`src/rtl/proc_pkg.sv`:
```
// Shared definitions for the processor pipeline: default widths, the NOP word
// and the IF/ID skid-stage state encoding.
package proc_pkg;

    localparam int INSTR_W_DEF = 32;
    localparam int PC_W_DEF    = 4;
    localparam int CNT_W_DEF   = 8;

    // addi x0, x0, 0 -- the canonical RISC-V NOP presented to ID on bubbles
    localparam logic [31:0] NOP_INSTR_DEF = 32'h0000_0013;

    localparam logic [1:0] ST_EMPTY = 2'd0;
    localparam logic [1:0] ST_FULL  = 2'd1;
    localparam logic [1:0] ST_SKID  = 2'd2;

endpackage

```
`src/rtl/if_id_entry.sv`:
```
// One IF/ID holding slot: a valid flag plus the {instr, next_instr, next_pc}
// payload. Clear wins over load so a flush always empties the slot.
module if_id_entry
    import proc_pkg::*;
#(
    parameter int INSTR_W = INSTR_W_DEF,
    parameter int PC_W    = PC_W_DEF
) (
    input  logic               clk,
    input  logic               rst_n,
    input  logic               load,
    input  logic               clear,
    input  logic [INSTR_W-1:0] dInstr,
    input  logic [INSTR_W-1:0] dNextInstr,
    input  logic [PC_W-1:0]    dNextPc,
    output logic               valid,
    output logic [INSTR_W-1:0] instr,
    output logic [INSTR_W-1:0] nextInstr,
    output logic [PC_W-1:0]    nextPc
);

    always_ff @(posedge clk or negedge rst_n) begin
        if (!rst_n) begin
            valid <= 1'b0;
        end else if (clear) begin
            valid <= 1'b0;
        end else if (load) begin
            valid <= 1'b1;
        end
    end

    // Payload only changes on an actual write; validity is tracked separately.
    always_ff @(posedge clk or negedge rst_n) begin
        if (!rst_n) begin
            instr     <= '0;
            nextInstr <= '0;
            nextPc    <= '0;
        end else if (load) begin
            instr     <= dInstr;
            nextInstr <= dNextInstr;
            nextPc    <= dNextPc;
        end
    end

endmodule

```
`src/rtl/if_id_skid_reg.sv`:
```
// Elastic IF/ID boundary with a two-entry skid buffer so if_ready comes
// straight from a register; adds flush, NOP injection and a stall counter.
module if_id_skid_reg
    import proc_pkg::*;
#(
    parameter int                 INSTR_W   = INSTR_W_DEF,
    parameter int                 PC_W      = PC_W_DEF,
    parameter logic [INSTR_W-1:0] NOP_INSTR = INSTR_W'(NOP_INSTR_DEF),
    parameter int                 CNT_W     = CNT_W_DEF
) (
    input  logic               clk,
    input  logic               rst_n,
    input  logic               if_valid,
    output logic               if_ready,
    input  logic [INSTR_W-1:0] if_instr,
    input  logic [INSTR_W-1:0] if_next_instr,
    input  logic [PC_W-1:0]    if_next_pc,
    input  logic               flush,
    output logic               id_valid,
    input  logic               id_ready,
    output logic [INSTR_W-1:0] id_instr,
    output logic [INSTR_W-1:0] id_next_instr,
    output logic [PC_W-1:0]    id_next_pc,
    output logic [CNT_W-1:0]   stall_cnt
);

    logic [1:0]         state;
    logic [1:0]         stateNext;
    logic               inXfer;
    logic               outXfer;
    logic               mLoad, mClear, sLoad, sClear, mFromSkid;
    logic               mValid, sValid;
    logic [INSTR_W-1:0] mInstr, mNextInstr, sInstr, sNextInstr;
    logic [INSTR_W-1:0] mDInstr, mDNextInstr;
    logic [PC_W-1:0]    mNextPc, sNextPc, mDNextPc;

    assign if_ready = (state != ST_SKID);
    assign inXfer   = if_valid & if_ready;
    assign outXfer  = mValid & id_ready;

    // Next-state and slot write enables; flush overrides every transfer.
    always_comb begin
        stateNext = state;
        mLoad     = 1'b0;
        mClear    = 1'b0;
        sLoad     = 1'b0;
        sClear    = 1'b0;
        mFromSkid = 1'b0;
        if (flush) begin
            stateNext = ST_EMPTY;
            mClear    = 1'b1;
            sClear    = 1'b1;
        end else begin
            case (state)
                ST_EMPTY: begin
                    if (inXfer) begin
                        mLoad     = 1'b1;
                        stateNext = ST_FULL;
                    end
                end
                ST_FULL: begin
                    if (inXfer && outXfer) begin
                        mLoad = 1'b1;
                    end else if (inXfer) begin
                        sLoad     = 1'b1;
                        stateNext = ST_SKID;
                    end else if (outXfer) begin
                        mClear    = 1'b1;
                        stateNext = ST_EMPTY;
                    end
                end
                ST_SKID: begin
                    if (outXfer) begin
                        mLoad     = 1'b1;
                        mFromSkid = sValid;
                        sClear    = 1'b1;
                        stateNext = ST_FULL;
                    end
                end
                default: stateNext = ST_EMPTY;
            endcase
        end
    end

    always_ff @(posedge clk or negedge rst_n) begin
        if (!rst_n) begin
            state <= ST_EMPTY;
        end else begin
            state <= stateNext;
        end
    end

    assign mDInstr     = mFromSkid ? sInstr     : if_instr;
    assign mDNextInstr = mFromSkid ? sNextInstr : if_next_instr;
    assign mDNextPc    = mFromSkid ? sNextPc    : if_next_pc;

    if_id_entry #(.INSTR_W(INSTR_W), .PC_W(PC_W)) mainEntry (
        .clk        (clk),
        .rst_n      (rst_n),
        .load       (mLoad),
        .clear      (mClear),
        .dInstr     (mDInstr),
        .dNextInstr (mDNextInstr),
        .dNextPc    (mDNextPc),
        .valid      (mValid),
        .instr      (mInstr),
        .nextInstr  (mNextInstr),
        .nextPc     (mNextPc)
    );

    if_id_entry #(.INSTR_W(INSTR_W), .PC_W(PC_W)) skidEntry (
        .clk        (clk),
        .rst_n      (rst_n),
        .load       (sLoad),
        .clear      (sClear),
        .dInstr     (if_instr),
        .dNextInstr (if_next_instr),
        .dNextPc    (if_next_pc),
        .valid      (sValid),
        .instr      (sInstr),
        .nextInstr  (sNextInstr),
        .nextPc     (sNextPc)
    );

    assign id_valid      = mValid;
    assign id_instr      = mValid ? mInstr     : NOP_INSTR;
    assign id_next_instr = mValid ? mNextInstr : NOP_INSTR;
    assign id_next_pc    = mValid ? mNextPc    : '0;

    // Saturating count of cycles where ID is offered a word but refuses it.
    always_ff @(posedge clk or negedge rst_n) begin
        if (!rst_n) begin
            stall_cnt <= '0;
        end else if (mValid && !id_ready && (stall_cnt != {CNT_W{1'b1}})) begin
            stall_cnt <= stall_cnt + {{(CNT_W-1){1'b0}}, 1'b1};
        end
    end

endmodule

```
`config.mk`:
```
export PLATFORM = asap7
export DESIGN_NAME = if_id_skid_reg
export DESIGN_NICKNAME = d
export VERILOG_FILES = /design/src/rtl/proc_pkg.sv /design/src/rtl/if_id_entry.sv /design/src/rtl/if_id_skid_reg.sv
export SDC_FILE = /design/constraint.sdc
export NUM_CORES = 1
export LEC_CHECK = 0
export ABC_AREA = 1
export BUFFER_PORTS_ARGS = -buffer_cell BUFx2_ASAP7_75t_R
export CELL_PAD_IN_SITES_DETAIL_PLACEMENT = 0
export CELL_PAD_IN_SITES_GLOBAL_PLACEMENT = 2
export CORE_MARGIN = 1
export CORE_UTILIZATION = 30
export CORNER = TC
export CTS_BUF_LIST = BUFx4_ASAP7_75t_R BUFx8_ASAP7_75t_R
export CTS_CLUSTER_SIZE = 10
export DETAILED_ROUTE_END_ITERATION = 8
export PLACE_DENSITY_LB_ADDON = 0.1
export RECOVER_POWER = 50
export SLEW_MARGIN = 10
export SYNTH_ARGS = -nofsm -noshare
export SYNTH_HDL_FRONTEND = slang
export SYNTH_HIERARCHICAL = 1
export SYNTH_MINIMUM_KEEP_SIZE = 0
export SYNTH_SLANG_ARGS = --single-unit
```
`constraint.sdc`:
```
# times in ps, capacitances in fF
create_clock -name clk -period 880 [get_ports clk]
set_clock_uncertainty 15 [all_clocks]
set_input_delay 88 -clock clk [delete_from_list [all_inputs] [get_ports clk]]
set_output_delay 88 -clock clk [all_outputs]
set_load 1 [all_outputs]
```
==> results of run 1 <==
[kinds of logic after synthesis]
group,after synthesis
AO/OA/AOI/OAI,226
XOR/XNOR,4
buffers and inverters,227
flip-flops,148
other,3
AND/OR/NAND/NOR,375
[path summary, 6_finish.rpt]
path	startpoint	to
max	state[1]$_DFFE_PN0P_	skidEntry/nextInstr[31]$_DFFE_PN0P_
min	if_instr[17]	skidEntry/instr[17]$_DFFE_PN0P_
max reg2reg	state[1]$_DFFE_PN0P_	skidEntry/nextInstr[31]$_DFFE_PN0P_
min reg2reg	skidEntry/nextInstr[10]$_DFFE_PN0P_	skidEntry/nextInstr[10]$_DFFE_PN0P_
max in group asynchronous	rst_n	skidEntry/nextInstr[13]$_DFFE_PN0P_
min in group asynchronous	rst_n	skidEntry/nextInstr[19]$_DFFE_PN0P_
[synth_stat cells, drive strengths merged (3+ instances only)]
cell type  instances
OR2                6
NAND2            150
OR3               69
DFFASRHQN        148
AND2             134
NOR2              13
XOR2               4
AOI21              5
INV              160
BUF               67
AO21              73
OA21               4
OAI21            144
TIEHI              3
[cell type report]
class	count	area share, %
clock buffers	28	2.933
multi-input cells	605	39.51
clock inverters	3	0.1226
inverters	160	4.611
flip-flops and latches	148	36.29
repair buffers	199	9.440
tie cells	148	4.187
well taps	154	2.905
[metal layers]
metal  up-vias  routed length, microns  track usage [%]
M4         107                     140            2.356
M6           0                       0                0
M1        3471                       -                -
M2        4746                    1260            15.65
M3         249                    1366            13.09
M5           0                     111            2.761
M7           -                       0                0
[metrics by stage]
step | cell area [sq um] | setup WS (ps) | std cells
2_1_floorplan | 139.8 | 528.8 | 1128
3_3_place_gp | 147.3 | 352.4 | 1376
3_5_place_dp | 147.3 | 350.4 | 1376
4_1_cts | 152.7 | 366.7 | 1416
5_1_grt | 154.6 | 328.8 | 1445
6_report | 154.6 | 340.3 | 1445
[critical path: cells and delay by family (launching register included)]
kind / cells / cell delay [ps]
AO/OA/AOI/OAI: 1 / 17
buffers and inverters: 2 / 242
flip-flops: 1 / 71
AND/OR/NAND/NOR: 4 / 111
[registers in the layout (all words and copies together) (netlist names)]
name and count:
skidEntry/instr 32, skidEntry/valid 1, skidEntry/nextInstr 32, mainEntry/nextInstr 32
state 2, mainEntry/nextPc 4, skidEntry/nextPc 4, stall_cnt 8
mainEntry/instr 32, mainEntry/valid 1
[power by group through the flow]
stage	registers [mW]	clock network (mW)	logic, mW
floorplan	0.305	0	0.135
global placement	0.312	0	0.161
detailed placement	0.312	0	0.162
CTS	0.307	0.177	0.163
global route	0.311	0.184	0.177
finish	0.307	0.172	0.163
[repair_timing]
action                    4_1_cts  5_1_grt
hold buffers                    9       29
hold endpoints to repair        9       29
setup buffers                   0        0
==> results.md, run 1 <==
- Slew HR: -89.29%
- Adder-Cell Fraction of Synth Area: 0%
- Setup Viol. Count Final: 0
- Final core utilization: 35.31%
- Clock Sink Count: 148
- Layout area overhead: 15.84%
- # DRC: 0
- Gr ovfl total: 0
- DP HPWL: 1.815 mm
- I/O pin total: 151
- Static Leak: 109.6 nW
- PwrDens: 4149 nW/um^2
- VDD IR max: 1.478 mV
- Die width: 23.09 microns
- Total number of vias: 8573
- Type of origin of the critical path: flip-flop
- P_sw: 207.2 uW
- Ordered cell list for the critical path: AND2x2 > INVx1 > OR3x1 > NOR2x1 > BUFx2 > NAND2x1 > OAI21x1
- Clock group share of total power: 26.7%
- Mean post-synth cell area: 0.1358 sq um
- Critical Path End Type: flip-flop
- Vias in the first global route: 8237
- Cts bufs inserted: 17
- Clock slew at reported path FFs: 17 ps
- CP max stage cell: BUFx2
- Resized cells post-CTS: 0
- Hold crit path type: in2reg
- XOR/XNOR Fraction of Synth Area: 0.4807%
- Avg Vias per Cell: 5.933
- Pin count of the biggest net entering global routing: 90
- Most common cell after layout, fill and taps aside: BUFx2
- Compound-cell area share of the yosys netlist: 18.11%
- Count of cell types in the netlist: 25
- Gpl congestion: 0.5056
- Die area: 533.2 sq um
- Sw Ratio: 32.30%
- Syn Std Cell Area: 133.5 sq um
- H-tree depth: 4
- CTS tree: built
- Multi-input gate area: 61.09 sq um
- Starting DRT DRC Count: 83
- Fillers: 2350
- Clock root buffer: BUFx4
- Worst hold margin: 10.19 ps
- Status: finished with violations
- Fin crit share: 61.33%
- Critical Path Fanout Max: 89
- Total length of routed wires: 2.878 mm
- Failing checks: max-capacitance violations, max-slew violations
- Synth Register Bits: 148
- Sequential cell area: 56.10 sq um
- Largest family of logic cells by synthesized area: simple AND/OR/NAND/NOR gates
- Critical Path RT: 921 ps
- Seq pwr share: 47.8%
- Pint: 434.1 uW
- R2r setup slk: 340 ps
- FFs w/ async S/R, synth: 100.0%
- Largest area contributor in the netlist: DFFASRHQNx1
- Clock Path Buffers: 2
- Cell count of the worst hold path: 3
- Most frequent cells in the layout: BUFx2, INVx1, DFFASRHQNx1, TIEHIx1, OAI21x1
- Fmax: 1853 MHz
- Core box area: 437.8 sq um
- Max Cap Violations: 1
- Row cnt: 77
- Initial cell density of the core: 30.48%
- R2R depth: 7
- Worst-Margin Slew: 605.7 ps
- Ratio of cells with drive above 1 in the final layout: 33.46%
- WL/cell: 1.992 microns
- Detailed Routing Iterations Pass 1: 3
- Combinational share of power: 25.5%
- Top cells by area, synth: DFFASRHQNx1, OAI21x1, AND2x2, NAND2x1, NAND2x2
- Worst skew pair latency: 83 ps
- Yosys warnings: 34
- Critical path arrival: 580 ps
- Die height: 23.09 microns
- Fin Setup TNS: 0 ps
- Nets: 1352
- Power Total: 641.4 uW
- Crit path kind: reg2reg
- Unrepaired setup endpoints after global routing: false
- I/O Buffers: 150
- Gate Count Post-Synth: 983
- Worst path max stage delay: 234 ps
- Post-synth top area share: 42.04%
- Seq/Total Area, Yosys: 42.04%
- Minimum clock period: 539.7 ps
- All-layer global routing usage: 6.874%
- Hold Vio Cnt, Final: 0
- First-pass GRT wire length: 4.497 mm
- Simple-gate portion of the synthesized area: 27.18%
- Final slew viol count: 163
- Dominant synthesized flop cell: DFFASRHQNx1
- N_diodes: 0
- Routed Antenna Nets: 0
No activity file was read; power rests on OpenSTA's default activity.
==> run 2: changes to the inputs <==
--- a/config.mk
+++ b/config.mk
@@ -5,7 +5,7 @@
 export SDC_FILE = /design/constraint.sdc
 export NUM_CORES = 1
 export LEC_CHECK = 0
-export ABC_AREA = 1
+export ABC_AREA = 0
 export BUFFER_PORTS_ARGS = -buffer_cell BUFx2_ASAP7_75t_R
 export CELL_PAD_IN_SITES_DETAIL_PLACEMENT = 0
 export CELL_PAD_IN_SITES_GLOBAL_PLACEMENT = 2
==> constraint.sdc (replaced) <==
# times in ps, capacitances in fF
create_clock -name clk -period 560 [get_ports clk]
set_clock_uncertainty 15 [all_clocks]
set_input_delay 56 -clock clk [delete_from_list [all_inputs] [get_ports clk]]
set_output_delay 56 -clock clk [all_outputs]
set_load 1 [all_outputs]
==> results.md, run 2 <==
- Gr ovfl total: 0
- Static Leak: 106.8 nW
- Critical Path Fanout Max: 54
- # DRC: 0
- Clock Sink Count: 148
- Nets: 1297
- Worst skew pair latency: 80 ps
- Mean post-synth cell area: 0.1300 sq um
- Simple-gate portion of the synthesized area: 23.18%
- Fillers: 2058
- I/O pin total: 151
- Minimum clock period: 407.0 ps
- Clock group share of total power: 27.8%
- Slew HR: -6.597%
- Vias in the first global route: 7820
- Sw Ratio: 28.84%
- Status: finished with violations
- Post-synth top cells: AND2x2, AO21x1, INVx1, DFFASRHQNx1, BUFx2
- Die height: 21.51 microns
- PwrDens: 6675 nW/um^2
- Crit path kind: reg2reg
- Critical path arrival: 452 ps
- Failing checks: max-slew violations
- Hold Vio Cnt, Final: 0
- Row cnt: 71
- Largest family of logic cells by synthesized area: simple AND/OR/NAND/NOR gates
- Worst Setup SP: state[1]$_DFFE_PN0P_
- Pin count of the biggest net entering global routing: 70
- Yosys warnings: 34
- Unrepaired setup endpoints after global routing: false
- Cts bufs inserted: 17
- Detailed Routing Iterations Pass 1: 3
- Total length of routed wires: 2.749 mm
- Max Cap Violations: 0
- Total number of vias: 8062
- Compound-cell area share of the yosys netlist: 17.21%
- Seq/Total Area, Yosys: 49.15%
- Final instance area: 141.9 sq um
- Count of cell types in the netlist: 24
- Gate Count Post-Synth: 878
- Clock slew at reported path FFs: 17 ps
- Syn Std Cell Area: 114.1 sq um
- Starting DRT DRC Count: 157
- Fin crit share: 72.69%
- Clock Path Buffers: 2
- Die area: 462.5 sq um
- Adder-Cell Fraction of Synth Area: 0%
- R2R Path Start: state[1]$_DFFE_PN0P_
- H-tree depth: 4
- Resized cells post-CTS: 0
- Type of origin of the critical path: flip-flop
- Avg Vias per Cell: 5.846
- XOR/XNOR Fraction of Synth Area: 0.4215%
- Cell area after placement: 132.2 sq um
- Placement Setup Slack: 155.7 ps
- Gpl congestion: 0.5305
- Most frequent cells in the layout: AND2x2, BUFx2, AO21x1
- Die width: 21.51 microns
- Core box area: 372.7 sq um
- Combinational share of power: 27.4%
- Routed Antenna Nets: 0
- N_diodes: 0
- Fin Setup TNS: 0 ps
- Most common cell after layout, fill and taps aside: AND2x2
- First-pass GRT wire length: 4.261 mm
- Final slew viol count: 49
- HP Start: id_ready
- Worst-Margin Slew: 341.1 ps
- CTS tree: built
- Critical Path RT: 605 ps
- Hold crit path type: in2reg
- Synth Register Bits: 148
- Seq pwr share: 44.8%
- VDD IR max: 1.797 mV
- Multi-input gate area: 46.58 sq um
- Critical Path End Type: flip-flop
- FFs w/ async S/R, synth: 100.0%
- Power Total: 947.4 uW
- Pint: 674.1 uW
- All-layer global routing usage: 7.448%
- Postcts setup bufs: 0
- Initial cell density of the core: 30.63%
- Fmax: 2457 MHz
- Worst hold margin: 11.17 ps
- Final core utilization: 38.09%
- Largest area contributor in the netlist: DFFASRHQNx1
- Non-filler cells, final: 1379
- CTS Hold Bufs: 71
- Ratio of cells with drive above 1 in the final layout: 46.08%
- DP HPWL: 1.672 mm
- Placed insts: 1275
- Dominant synthesized flop cell: DFFASRHQNx1
- Worst Slack Setup Final: 153.0 ps
- Top cells by area, synth: DFFASRHQNx1, AND2x2, AO21x1, INVx1, BUFx2
- Sequential cell area: 56.10 sq um
- Clock root buffer: BUFx4
- WL/cell: 1.993 microns
- Post-synth top area share: 49.15%
- Layout area overhead: 24.34%
- P_sw: 273.3 uW
- Setup Viol. Count Final: 0
- Most frequent cell after synthesis: AND2x2
- I/O Buffers: 150
-- run 2: changes by cell type after synthesis, moves of 9 or more --
cell | before | now
AO21x1 | 73 | 188
AND2x4 | 9 | 0
NAND2x1 | 102 | 4
BUFx12f | 16 | 0
AND2x2 | 125 | 273
AO21x2 | 0 | 20
NAND2x2 | 48 | 0
OR3x1 | 69 | 6
OAI21x1 | 144 | 3
NOR2x1 | 13 | 3
-- run 2: cells by family (layout without fill, tap and decap cells) --
logic type,Yosys count,after routing
xor gates and xnor gates,3,3
other,3,148
DFF,148,148
and+or+nand+nor,301,301
buffers and inverters,205,419
AOI/OAI and AO/OA,218,218
-- run 2: cell type report --
type / instances / share of cell area (%)
Tap cell: 142 / 2.917
Inverter: 156 / 4.859
Sequential cell: 148 / 39.53
Timing Repair Buffer: 231 / 12.06
Clock inverter: 4 / 0.1644
Multi-Input combinational cell: 522 / 32.82
Clock buffer: 28 / 3.092
Tie cell: 148 / 4.561
-- run 2: layer usage --
metal	part of all wire (%)	wire, microns	vias up	track usage (%)
M1	-	-	3228	-
M2	44	1198	4451	17.12
M3	48	1316	280	14.92
M4	5.4	148	103	2.391
M5	3.1	86	0	2.005
M6	0	0	0	0
M7	0	0	-	0
-- run 2: worst paths after layout --
path,depth (start not counted),slack [ps],endpoint
worst min register to register,1,43,skidEntry/valid$_DFFE_PN0P_
worst max register to register,7,153,mainEntry/nextInstr[25]$_DFFE_PN0P_
max in group asynchronous,4,267,mainEntry/nextInstr[7]$_DFFE_PN0P_
worst min-delay path,3,11,stall_cnt[7]$_DFFE_PN0P_
min in group asynchronous,3,41,skidEntry/nextInstr[29]$_DFFE_PN0P_
worst max-delay path,7,153,mainEntry/nextInstr[25]$_DFFE_PN0P_
-- run 2: power by group through the flow --
stage	Sequential (mW)	Clock (mW)	Combinational [mW]
after global placement	0.430	0	0.254
final	0.424	0.263	0.260
after global routing	0.428	0.279	0.280
after floorplan	0.427	0	0.201
after CTS	0.424	0.269	0.264
after detailed placement	0.431	0	0.254
-- run 2: worst max-delay path: stages (launching register included) --
cell and delay (ps):
DFFASRHQNx1 77, INVx1 24, AND2x2 30, AND4x1 82, BUFx6f 50, AO21x2 40
AND2x2 20, AO21x1 16
